File: config.mk
export PLATFORM = asap7
export DESIGN_NAME = fib_inv_des
export DESIGN_NICKNAME = d
export VERILOG_FILES = /design/src/rtl/fib_inv_des.sv
export SDC_FILE = /design/constraint.sdc
export NUM_CORES = 1
export LEC_CHECK = 0
export ABC_CLOCK_PERIOD_IN_PS = 405
export BUFFER_PORTS_ARGS = -buffer_cell BUFx2_ASAP7_75t_R
export CAP_MARGIN = 20
export CORE_UTILIZATION = 30
export CORNER = BC
export DETAILED_ROUTE_END_ITERATION = 8
export PLACE_DENSITY_LB_ADDON = 0.08
export SLEW_MARGIN = 40
export SYNTH_ARGS = -nofsm -noshare
export SYNTH_HDL_FRONTEND = slang
export SYNTH_SLANG_ARGS = --single-unit
File: constraint.sdc
# times in ps, capacitances in fF
create_clock -name iCLK -period 405 [get_ports iCLK]
set_clock_uncertainty 10 [all_clocks]
set_input_delay 81 -clock iCLK [delete_from_list [all_inputs] [get_ports iCLK]]
set_output_delay 81 -clock iCLK [all_outputs]
set_load 1 [all_outputs]
File: src/rtl/fib_inv_des.sv
// ============================================================================
// Module   : fib_inv_des
// Purpose  : Inverse Fibonacci. Converts a 4-digit BCD x to binary, then walks
//            the Fibonacci sequence to find the largest n with fib(n) <= x.
// Revision : 1.0  initial release
// ============================================================================
`default_nettype none

module fib_inv_des (
    input  logic       iCLK,
    input  logic       iRESET,
    input  logic       iSTART,
    input  logic [3:0] iBCD3,
    input  logic [3:0] iBCD2,
    input  logic [3:0] iBCD1,
    input  logic [3:0] iBCD0,
    output logic       oREADY,
    output logic       oDONE,
    output logic       oEXACT,
    output logic       oERR,
    output logic [3:0] oBCD1,
    output logic [3:0] oBCD0
);

    typedef enum logic [1:0] {
        S_IDLE   = 2'd0,
        S_CONV   = 2'd1,
        S_SEARCH = 2'd2,
        S_DONE   = 2'd3
    } state_t;

    state_t      r_state;
    state_t      w_next;

    logic [15:0] r_digits;
    logic [1:0]  r_cnt;
    logic [13:0] r_acc;
    logic [13:0] r_a;
    logic [14:0] r_b;
    logic [4:0]  r_n;
    logic        r_exact;
    logic        r_err;
    logic [3:0]  r_bcd1;
    logic [3:0]  r_bcd0;

    logic        w_bad;
    logic [3:0]  w_digit;
    logic [13:0] w_acc_next;
    logic        w_stop;
    logic [14:0] w_sum;
    logic [3:0]  w_tens;
    logic [3:0]  w_units;

    assign w_bad = (iBCD3 > 4'd9) || (iBCD2 > 4'd9) ||
                   (iBCD1 > 4'd9) || (iBCD0 > 4'd9);

    always_comb begin
        w_digit = 4'd0;
        case (r_cnt)
            2'd3: w_digit = r_digits[15:12];
            2'd2: w_digit = r_digits[11:8];
            2'd1: w_digit = r_digits[7:4];
            2'd0: w_digit = r_digits[3:0];
            default: w_digit = 4'd0;
        endcase
    end

    assign w_acc_next = r_acc * 14'd10 + {10'd0, w_digit};

    // Invariant in SEARCH: a = fib(n), b = fib(n+1); b never exceeds fib(21).
    assign w_stop = r_b > {1'b0, r_acc};
    assign w_sum  = {1'b0, r_a} + r_b;

    // n is at most 20; modulo-16 subtraction on the low nibble yields the units.
    always_comb begin
        w_tens  = 4'd0;
        w_units = r_n[3:0];
        if (r_n >= 5'd20) begin
            w_tens  = 4'd2;
            w_units = r_n[3:0] - 4'd4;
        end else if (r_n >= 5'd10) begin
            w_tens  = 4'd1;
            w_units = r_n[3:0] - 4'd10;
        end
    end

    always_ff @(posedge iCLK or posedge iRESET) begin
        if (iRESET) begin
            r_state <= S_IDLE;
        end else begin
            r_state <= w_next;
        end
    end

    always_comb begin
        w_next = r_state;
        case (r_state)
            S_IDLE: begin
                if (iSTART) begin
                    w_next = w_bad ? S_DONE : S_CONV;
                end
            end
            S_CONV: begin
                if (r_cnt == 2'd0) begin
                    w_next = S_SEARCH;
                end
            end
            S_SEARCH: begin
                if (w_stop) begin
                    w_next = S_DONE;
                end
            end
            S_DONE: begin
                w_next = S_IDLE;
            end
            default: begin
                w_next = S_IDLE;
            end
        endcase
    end

    always_ff @(posedge iCLK or posedge iRESET) begin
        if (iRESET) begin
            r_digits <= 16'd0;
            r_cnt    <= 2'd0;
            r_acc    <= 14'd0;
            r_a      <= 14'd0;
            r_b      <= 15'd0;
            r_n      <= 5'd0;
            r_exact  <= 1'b0;
            r_err    <= 1'b0;
            r_bcd1   <= 4'd0;
            r_bcd0   <= 4'd0;
        end else begin
            case (r_state)
                S_IDLE: begin
                    if (iSTART) begin
                        r_digits <= {iBCD3, iBCD2, iBCD1, iBCD0};
                        r_exact  <= 1'b0;
                        r_err    <= w_bad;
                        r_bcd1   <= 4'd0;
                        r_bcd0   <= 4'd0;
                        r_acc    <= 14'd0;
                        r_cnt    <= 2'd3;
                    end
                end
                S_CONV: begin
                    r_acc <= w_acc_next;
                    r_cnt <= r_cnt - 2'd1;
                    if (r_cnt == 2'd0) begin
                        r_a <= 14'd0;
                        r_b <= 15'd1;
                        r_n <= 5'd0;
                    end
                end
                S_SEARCH: begin
                    if (w_stop) begin
                        r_exact <= (r_a == r_acc);
                        r_bcd1  <= w_tens;
                        r_bcd0  <= w_units;
                    end else begin
                        r_a <= r_b[13:0];
                        r_b <= w_sum;
                        r_n <= r_n + 5'd1;
                    end
                end
                default: begin
                end
            endcase
        end
    end

    assign oREADY = (r_state == S_IDLE);
    assign oDONE  = (r_state == S_DONE);
    assign oEXACT = r_exact;
    assign oERR   = r_err;
    assign oBCD1  = r_bcd1;
    assign oBCD0  = r_bcd0;

endmodule

`default_nettype wire

======== Word level (Yosys, flattened, before mapping) ========
Index checks and enable logic that the tools add are counted.
storage, ports and cells
  register bits ........................... 78
  word-level logic and storage cells ...... 80
  input bits .............................. 19
  output and inout bits ................... 12
cells by class
  add/sub/neg operators ................... 6
  multipliers ............................. 1
  reduce and logical (&&, ||, !) cells .... 13
  $lt $le $gt $ge ......................... 7
  mux-type cells .......................... 31
  eq/ne operators ......................... 11
operator list
  operator                                                           count
  one-hot mux 14 bit (2 select lines)                                2
  two-way mux 14 bit                                                 3
  two-way mux 15 bit                                                 2
  one-hot mux 15 bit (2 select lines)                                1
  two-way mux 4 bit                                                  5
  > comparator 4 bit, second input constant                          4
  one-hot mux 4 bit (2 select lines)                                 2
  one-hot mux 4 bit (4 select lines)                                 1
  adder 14 x 15 -> 15 bit                                            1
  > comparator 15 x 14 -> 1 bit                                      1
  adder 14 x 4 -> 14 bit                                             1
  equality test 14 bit                                               1
  multiplier 14 x 3 -> 13 bit, second input constant                 1
  two-way mux 2 bit                                                  6
  two-way mux 5 bit                                                  2
  one-hot mux 5 bit (2 select lines)                                 1
  AND reduction 3 bit                                                3
  equality test 2 bit, second input constant                         4
  != test 2 bit, second input constant                               4
  one-hot mux 2 bit (4 select lines)                                 1
  nonzero test 2 bit                                                 3
  adder 5 x 1 -> 5 bit, second input constant                        1
  greater-or-equal comparator 5 x 4 -> 1 bit, second input constant  1
  greater-or-equal comparator 5 bit, second input constant           1
  10 further kinds                                                   17

======== Longest topological paths before layout ========
Gate-level depths: netlist of run 1.
  depth in word-level cells ............... 7
  depth in mapped cells ................... 14
  mapped depth without buffers ............ 13

======== Least setup slack after synthesis of run 1 ========
No wires, ideal clock.
  path kind ............................... register -> register
  from .................................... register r_acc[1]
  to ...................................... register r_acc[12]
  path buffers ............................ 0
  arrival ................................. 333.0 ps
  clock period less this slack ............ 357.9 ps
  cell stages (with the launch flop) ...... 14
  setup time .............................. 14.9 ps
  setup slack ............................. 47.1 ps
  required time ........................... 380.1 ps
  cell sequence ........................... DFFASRHQNx1 > XNOR2x2 > OR3x1 > INVx1 > FAx1 > NOR2x1 > AO22x1 > AO22x1 > AO32x1 > AO21x1 > XNOR2x2 > AND5x1 > XOR2x1 > AO32x1
on the way
  cells in the longest elaborated chain, start to end .. 3
ends and longest elaborated chain
  what                                 RTL line  RTL
  from (decl)                          37        logic [13:0] r_acc;
  from (signal assigned)               148       r_acc <= w_acc_next;
  multiplier 14 x 3 -> 13 bit          68        assign w_acc_next = r_acc * 14'd10 + {10'd0, w_digit};
  adder 14 x 4 -> 14 bit               68
  one-hot mux 14 bit (2 select lines)  135       case (r_state)
Every way passes these cells.
A chain may end at the register's enable or synchronous reset.

======== Worst setup path after layout of run 1 ========
  from .................................... register r_acc[2]
  to ...................................... register r_acc[12]
The elaborated chain is that of the path after synthesis.

==> run summary, run 1 <==
hold_sp = oBCD1[1]
CTS tree = built
cell with the most instances after synthesis = DFFASRHQNx1
Slew Viols, Final = 0
placed inst area = 94.6 um2
Hold Path Class = reg2reg
overall power = 2.37 mW
internal power = 1.32 mW
minimum clock period = 361 ps
post-route cell area = 96.3 um2
simple-gate share of the synthesized area = 0.169
combinational power share = 0.660
final antenna-violating net count = 0
core area = 290 um2
Total Routing Usage GR = 0.0697
Reg-to-Reg Start = r_acc[2]
worst r2r dst = r_acc[12]
Arr. time, crit path = 387 ps
Worst Reg-to-Reg Cells = 11
PwrDens = 24600 nW/um2
Iter 0 DRT Violations = 173
Setup TNS Final = 0 ps
Cell Area, Synth = 88.1 um2
worst-skew pair later-pin latency = 51 ps
layout net count = 760
Fin. Hold Viols = 0
sw frac = 0.443
starting density of the core = 0.304
Crit path required time = 431 ps
peak supply drop = 4.61 mV
P_leak = 51.9 nW
clk buf depth = 2
syn avg cell area = 0.135 um2
R2R Setup Slk = 44 ps
CTS root buffer = BUFx4
Seq/Total Area, Yosys = 0.327
Setup violations, final = 0
YS warnings = 1
grt total ovfl = 0
switching pwr = 1.05 mW
outcome = completed
DR DRC count = 0
Die Height = 19.1 um
Final Core Density = 0.332
clock sink count = 76
Vias = 6253
critical-path cell list = XOR2x2 > FAx1 > NOR2x1 > AO22x1 > AO22x1 > AO32x1 > AO21x1 > XNOR2x2 > AND5x1 > XOR2x1 > AO32x1
# diodes = 0
adder-cell area share of the yosys netlist = 0.0286
Area contributors post-synth = DFFASRHQNx1, XNOR2x2, OA21x2, XOR2x2, AO21x1
Worst-Margin Slew = 134 ps
Netlist cell types = 46
share of layout cells above drive strength 1 = 0.349
Vias/cell = 7.20
hold_buf cts = 0
Non-Filler Instances = 868
RSZ-0062 raised after global routing = no
crit path from = r_acc[2]
main combinational cell family by area after synthesis = compound AO/OA/AOI/OAI gates
placed insts = 852
Yosys reg bits = 76
worst hold endpoint = oBCD1[1]
pre-CTS worst setup slack = 51.0 ps
critical path's slowest cell = DFFASRHQNx1
slew margin rel. = 0.583
complex-gate fraction of the synthesized area = 0.270
hold_ws = 28.1 ps
Final Routed Wirelength = 2070 um
Die Width = 19.1 um
Layout area overhead = 9.25%
Routability Congestion = 0.564
CP endpoint kind = register
Setup CP Type = reg2reg
Sequential Power Share = 0.255
Top FF cell, synth = DFFASRHQNx1
hold depth = 1
DR pass1 iterations = 4
Max Cap Viol = 0
top cells by count, synth = DFFASRHQNx1, INVx1, OA21x2, AO21x1, XNOR2x2
I/O pin count = 31
share of flip-flops with an asynchronous set or reset = 1.00
CTS Buf Count = 9
Clock transition at path regs = 19 ps
largest area contributor in the synthesized netlist = DFFASRHQNx1
Synth top area share = 0.327
xor and xnor area share after synthesis = 0.121
PortBufs = 28
startpoint types = register
Post CTS Setup Buffer Count = 0
max incr delay on CP = 63 ps
Max H-tree Level = 3
vias in the first global route = 5711
CP Max Fanout = 7
fmax = 2770 MHz
first-pass GRT wire length = 3190 um
largest net degree at the start of global routing = 50
ratio of final minimum period to clock period = 0.892
wire length per cell = 2.39 um
detailed placement HPWL = 1530 um
Die Area = 366 um2
clock share of power = 0.085
post-route setup slack = 43.7 ps
CTS resizes = 0
Post-Syn Instances = 651
num rows = 63
cell families after synthesis:
| kind of cell | count (synthesis) |
|---|---|
| compound gates | 207 |
| xor+xnor | 66 |
| fa+ha+maj | 17 |
| buf+inv | 118 |
| flops | 76 |
| other cells | 2 |
| simple gates | 165 |
flip-flops by register name, indices dropped and copies added (netlist names):
name      cells
oBCD0         4
oBCD1         2
oERR          1
oEXACT        1
r_a          14
r_acc        14
r_b          15
r_cnt         2
r_digits     16
r_n           5
r_state       2
power groups by stage:
| stage | logic (mW) | clock network [mW] | registers (mW) |
|---|---|---|---|
| finish | 1.56 | 0.201 | 0.605 |
| global route | 1.64 | 0.214 | 0.618 |
| CTS | 1.57 | 0.206 | 0.607 |
| detailed placement | 1.57 | 0 | 0.615 |
| global placement | 1.57 | 0 | 0.615 |
| floorplan | 1.53 | 0 | 0.520 |
worst max-delay path: cells and delay by family, from the launching register on:
kind	cells	cell delay, ps
adder cells (fa/ha/maj)	1	34
XOR/XNOR	3	80
AO/OA/AOI/OAI	5	107
flip-flops	1	63
AND/OR/NAND/NOR	2	52
layout make-up:
| cell class | count | area, um2 |
|---|---|---|
| multi-input cells | 455 | 51.8 |
| tie cells | 78 | 3.41 |
| inverters | 69 | 3.03 |
| clock buffers | 11 | 1.33 |
| flip-flops and latches | 76 | 28.8 |
| well taps | 126 | 3.67 |
| repair buffers | 48 | 3.79 |
| fillers | 1393 | 194 |
| clock inverters | 5 | 0.408 |
per-layer routing:
metal / wire length (um) / global-route usage / share of wire / vias to the layer above
M1: - / - / - / 2335
M2: 914 / 0.168 / 0.44 / 3669
M3: 1030 / 0.140 / 0.49 / 216
M4: 98 / 0.0166 / 0.047 / 33
M5: 33 / 0.0149 / 0.016 / 0
M6: 0 / 0 / 0 / 0
M7: 0 / 0 / 0 / -
cells in the final DEF, fill, tap and decap left out, types with 2 or more instances in the layout:
master / instances
OAI21x1: 26
AND4x1: 3
AND5x1: 3
NOR2x1: 28
AO221x1: 12
BUFx2: 28
AO21x2: 6
OA211x2: 21
NAND2x1: 38
DFFASRHQNx1: 76
OA21x2: 43
FAx1: 4
AOI22x1: 5
OA222x2: 2
BUFx4: 9
AO32x1: 12
XOR2x2: 24
OR5x1: 3
AND2x2: 25
AO22x1: 10
OAI22x1: 7
TIEHIx1: 76
OR2x2: 13
OR4x1: 7
XNOR2x2: 39
OR3x1: 23
INVx3: 3
MAJx2: 13
AOI21x1: 11
AO21x1: 42
OA221x2: 2
XNOR2x1: 2
TIELOx1: 2
AND3x1: 20
INVx1: 68
BUFx3: 20
AOI211x1: 2
OA22x2: 2
how the worst max path moves through the flow:
stage                           end  slack (ps)  cells after the start
after floorplan           r_acc[12]          47                     13
after global placement    r_acc[12]          56                     13
after detailed placement  r_acc[12]          51                     11
after CTS                 r_acc[12]          47                     11
after global routing      r_acc[12]          35                     13
final                     r_acc[12]          44                     11
(Power assumes the default switching activity.)
==> run 2, diff against run 1 <==
--- a/config.mk
+++ b/config.mk
@@ -11,7 +11,7 @@
 export CORE_UTILIZATION = 30
 export CORNER = BC
 export DETAILED_ROUTE_END_ITERATION = 8
-export PLACE_DENSITY_LB_ADDON = 0.08
+export GPL_TIMING_DRIVEN = 0
 export SLEW_MARGIN = 40
 export SYNTH_ARGS = -nofsm -noshare
 export SYNTH_HDL_FRONTEND = slang
==> run summary, run 2 (same netlist as run 1, synthesis figures left out) <==
WL M2 = 808 um (-12%)
Clock transition at path regs = 18 ps (about the same)
WP depth = 13 (+2)
Total Routing Usage GR = 0.0641 (-0.00556)
DR DRC count = 0 (unchanged)
DR pass1 iterations = 4 (unchanged)
grt total ovfl = 0 (unchanged)
I/O pin count = 31 (unchanged)
worst-skew pair later-pin latency = 49 ps (-2 ps)
Buffers & Inverters on Critical Path = 1 (+1)
first-pass GRT wire length = 3000 um (-5.9%)
Final Core Density = 0.343 (+0.0108)
Post CTS Setup Buffer Count = 0 (unchanged)
Fin. Hold Viols = 0 (unchanged)
Iter 0 DRT Violations = 204 (+18%)
startpoint types = register
PwrDens = 24500 nW/um2 (-0.56%)
Worst Reg-to-Reg Cells = 13 (+2)
vias in the first global route = 5725 (+0.25%)
Hold Path Class = reg2reg
ratio of final minimum period to clock period = 0.938 (+0.0455)
clock sink count = 76 (unchanged)
Worst-Margin Slew = 83.8 ps (-49.7 ps)
Slew Viols, Final = 0 (unchanged)
CTS resizes = 0 (unchanged)
slew margin rel. = 0.738 (+0.155)
detailed placement HPWL = 1450 um (-5.3%)
overall power = 2.43 mW (+2.7%)
Setup TNS Final = 0 ps (unchanged)
max reg flops = 16 (unchanged)
Max H-tree Level = 3 (unchanged)
layout net count = 791 (+4.1%)
worst r2r dst = r_acc[12]
cell family with most CP delay = compound AO/OA/AOI/OAI gates
critical path's slowest cell = DFFASRHQNx1
outcome = completed
peak supply drop = 7.99 mV (+73%)
Die Height = 19.1 um (unchanged)
clk buf depth = 2 (unchanged)
Reg-to-Reg Start = r_acc[1]
Routability Congestion = 0.568 (+0.64%)
num rows = 63 (unchanged)
Crit path required time = 431 ps (about the same)
Layout area overhead = 12.8%
Setup violations, final = 0 (unchanged)
crit path from = r_acc[1]
Final Routed Wirelength = 1900 um (-8.3%)
Die Area = 366 um2 (unchanged)
# fillers = 1396 (+0.22%)
# diodes = 0 (unchanged)
CP endpoint = r_acc[12]
Non-Filler Instances = 897 (+3.3%)
PortBufs = 28 (unchanged)
Arr. time, crit path = 406 ps (+19 ps)
Vias/cell = 7.03 (-2.5%)
CTS Buf Count = 9 (unchanged)
minimum clock period = 380 ps (+18.4 ps)
largest net degree at the start of global routing = 30 (-40%)
M4 wire length = 125 um (+28%)
CP endpoint kind = register
P_leak = 55.2 nW (+6.4%)
wire length per cell = 2.12 um (-11%)
post-route cell area = 99.4 um2 (+3.3%)
fmax = 2630 MHz (-4.9%)
critical-path cell list = XNOR2x2 > OR3x1 > INVx1 > FAx1 > NOR2x1 > AO22x1 > AO22x1 > AO32x1 > AO21x1 > XNOR2x2 > AND5x1 > XOR2x1 > AO32x1
Die Width = 19.1 um (unchanged)
top flop regs = r_digits: 16 flops, r_b: 15 flops
hold_buf cts = 0 (unchanged)
CTS root buffer = BUFx4
Vias = 6303 (+0.80%)
Setup CP Type = reg2reg
placed inst area = 97.8 um2 (+3.5%)
CTS tree = built
commonest cells after routing, fill and taps aside = DFFASRHQNx1, TIEHIx1, INVx1
placed insts = 883 (+3.6%)
CP Max Fanout = 7 (unchanged)
starting density of the core = 0.304 (unchanged)
R2R Setup Slk = 25 ps (-18 ps)
RSZ-0062 raised after global routing = no
core area = 290 um2 (unchanged)
share of layout cells above drive strength 1 = 0.374 (+0.0245)
Max Cap Viol = 0 (unchanged)
max incr delay on CP = 68 ps (+5 ps)
final antenna-violating net count = 0 (unchanged)
Biggest register = r_digits
M3 WL = 947 um (-7.7%)
==> run 2: cell types whose count changed in the layout (fill, tap and decap cells not counted) <==
| cell | before | now |
|---|---|---|
| BUFx2 | 28 | 59 |
| BUFx3 | 20 | 9 |
| BUFx6f | 0 | 5 |
| BUFx4f | 0 | 3 |
| BUFx16f | 0 | 2 |
| BUFx12f | 0 | 1 |
| INVx2 | 1 | 0 |
| INVx3 | 3 | 2 |
==> run 2: report_power, final <==
part	total [mW]	internal (mW)	switching (mW)
Sequential	0.528	0.421	0.106
Combinational	1.72	0.873	0.843
Clock	0.191	0.0856	0.105
==> run 2: how the worst min path moves through the flow <==
stage	start	end	slack (ps)	cells past startpoint
floorplan	oBCD1[0]	oBCD1[0]	27	1
global placement	oBCD1[1]	oBCD1[1]	28	1
CTS	iRESET	r_n[4]	28	2
detailed placement	oBCD0[1]	oBCD0[1]	28	1
global route	iRESET	r_n[4]	26	2
finish	oBCD0[1]	oBCD0[1]	28	1
==> run 2: cell type report <==
class | count | area (um2) | share of cell area
buffer | 49 | 4.39 | 0.0441
clock buffer | 11 | 1.33 | 0.0133
clock inverter | 3 | 0.262 | 0.00264
inverter | 69 | 3.05 | 0.0306
multi-input combinational | 455 | 51.8 | 0.521
sequential | 76 | 28.8 | 0.290
tap | 126 | 3.67 | 0.0370
tie | 78 | 3.41 | 0.0343
timing repair buffer | 30 | 2.68 | 0.0270
==> run 2: metal layers <==
metal	up-vias	track usage	part of all wire
M1	2396	-	-
M5	0	0.0104	0.0095
M4	26	0.0149	0.066
M6	0	0	0
M7	-	0	0
M3	251	0.132	0.50
M2	3630	0.154	0.43
==> run 2: stage by stage <==
stage          hold slack (ps)  setup slack, ps
4_1_cts                   28.4             25.5
6_report                  28.3             25.3
3_5_place_dp              28.3             27.8
5_1_grt                   26.1             12.9
2_1_floorplan             26.9             47.1
3_3_place_gp              28.2             26.8
==> run 3, diff against run 2 <==
--- a/config.mk
+++ b/config.mk
@@ -8,10 +8,14 @@
 export ABC_CLOCK_PERIOD_IN_PS = 405
 export BUFFER_PORTS_ARGS = -buffer_cell BUFx2_ASAP7_75t_R
 export CAP_MARGIN = 20
+export CELL_PAD_IN_SITES_DETAIL_PLACEMENT = 1
+export CELL_PAD_IN_SITES_GLOBAL_PLACEMENT = 1
+export CORE_MARGIN = 1
 export CORE_UTILIZATION = 30
 export CORNER = BC
 export DETAILED_ROUTE_END_ITERATION = 8
 export GPL_TIMING_DRIVEN = 0
+export PLACE_DENSITY_LB_ADDON = 0.1
 export SLEW_MARGIN = 40
 export SYNTH_ARGS = -nofsm -noshare
 export SYNTH_HDL_FRONTEND = slang
==> run summary, run 3 (same netlist as run 1, synthesis figures left out) <==
outcome = completed
RSZ-0062 raised after global routing = no
Slew Viols, Final = 0 (unchanged)
post-route setup slack = 23.4 ps (-1.89 ps)
placed insts = 883 (unchanged)
worst-skew pair later-pin latency = 50 ps (about the same)
num rows = 63 (unchanged)
clk buf depth = 2 (unchanged)
Total Routing Usage GR = 0.0745 (+0.0104)
slew margin rel. = 0.744 (+0.00611)
Non-Filler Instances = 898 (+0.11%)
Vias = 6343 (+0.63%)
Die Area = 366 um2 (unchanged)
I/O pin count = 31 (unchanged)
Vias/cell = 7.06 (+0.52%)
starting density of the core = 0.304 (unchanged)
Setup CP Type = reg2reg
clock sink count = 76 (unchanged)
peak supply drop = 5.59 mV (-30%)
hold_ws = 28.7 ps (+0.352 ps)
PwrDens = 24900 nW/um2 (+1.7%)
Fin. Hold Viols = 0 (unchanged)
Setup TNS Final = 0 ps (unchanged)
CTS tree = built
share of layout cells above drive strength 1 = 0.374 (+0.000811)
Iter 0 DRT Violations = 108 (-47%)
max reg flops = 16 (unchanged)
# diodes = 0 (unchanged)
vias in the first global route = 6275 (+9.6%)
Arr. time, crit path = 410 ps (+4 ps)
overall power = 2.49 mW (+2.1%)
Max H-tree Level = 3 (unchanged)
detailed placement HPWL = 1680 um (+16%)
Hold Path Class = reg2reg
P_leak = 55.6 nW (+0.68%)
fmax = 2620 MHz (-0.49%)
first-pass GRT wire length = 3390 um (+13%)
DR pass1 iterations = 4 (unchanged)
Layout area overhead = 13.2%
Routability Congestion = 0.558 (-1.8%)
CTS resizes = 0 (unchanged)
R2R Setup Slk = 23 ps (-2 ps)
Die Height = 19.1 um (unchanged)
final antenna-violating net count = 0 (unchanged)
ratio of final minimum period to clock period = 0.942 (+0.00466)
Max Cap Viol = 0 (unchanged)
wire length per cell = 2.45 um (+16%)
startpoint types = register
CTS root buffer = BUFx4
Post CTS Setup Buffer Count = 0 (unchanged)
Final Routed Wirelength = 2200 um (+16%)
top flop regs = r_digits: 16 flops, r_b: 15 flops
pre-CTS worst setup slack = 24.1 ps (-3.70 ps)
largest net degree at the start of global routing = 30 (unchanged)
DR DRC count = 0 (unchanged)
PortBufs = 28 (unchanged)
hold_buf cts = 0 (unchanged)
Clock transition at path regs = 20 ps (+2 ps)
commonest cells after routing, fill and taps aside = DFFASRHQNx1, TIEHIx1, INVx1
CP Max Fanout = 7 (unchanged)
Crit path required time = 433 ps (+2 ps)
core area = 290 um2 (unchanged)
Worst-Margin Slew = 81.8 ps (-1.96 ps)
grt total ovfl = 0 (unchanged)
layout net count = 791 (unchanged)
Die Width = 19.1 um (unchanged)
minimum clock period = 382 ps (+1.89 ps)
CTS Buf Count = 9 (unchanged)
Setup violations, final = 0 (unchanged)
Biggest register = r_digits
CP endpoint kind = register
==> run 3: critical path, stage by stage, from the launching register on <==
cell,delay [ps]
DFFASRHQNx1,69
XNOR2x2,29
OR3x1,12
INVx1,11
FAx1,33
NOR2x1,15
AO22x1,21
AO22x1,24
AO32x1,24
AO21x1,19
XNOR2x2,28
AND5x1,37
XOR2x1,17
AO32x1,18
==> run 3: final cells by class <==
type / instances / area (um2)
buffer: 49 / 4.39
clock buffer: 13 / 1.79
clock inverter: 2 / 0.160
fill: 1690 / 190
inverter: 69 / 3.05
multi-input combinational: 455 / 51.8
sequential: 76 / 28.8
tap: 126 / 3.67
tie: 78 / 3.41
timing repair buffer: 30 / 2.68
==> run 3: path summary, 6_finish.rpt <==
path / from / endpoint / cells past startpoint
setup / recovery: r_acc[1] / r_acc[12] / 13
hold / removal: oBCD1[0] / oBCD1[0] / 1
setup reg to reg: r_acc[1] / r_acc[12] / 13
hold reg to reg: oBCD1[0] / oBCD1[0] / 1
max in group asynchronous: iRESET / r_a[12] / 4
min in group asynchronous: iRESET / oBCD0[3] / 2
==> run 3: where the power goes <==
group | internal (mW) | total [mW] | switching [mW] | leakage [nW]
combinational | 0.874 | 1.73 | 0.858 | 45.5
clock | 0.117 | 0.224 | 0.108 | 1.64
sequential | 0.421 | 0.529 | 0.108 | 8.45
total | 1.41 | 2.49 | 1.07 | 55.6
==> run 3: metrics by stage <==
step / utilization / instance area (um2)
after global placement: 0.335 / 97.2
after global routing: 0.344 / 99.8
after CTS: 0.344 / 99.8
after detailed placement: 0.337 / 97.8
after floorplan: - / 91.5
final: 0.344 / 99.8
==> run 3: layer usage <==
layer	GRT usage	up-vias	wire [um]
M3	0.158	202	1110
M4	0.0160	24	92
M7	0	-	0
M1	-	2394	-
M6	0	0	0
M2	0.172	3723	967
M5	0.0145	0	30
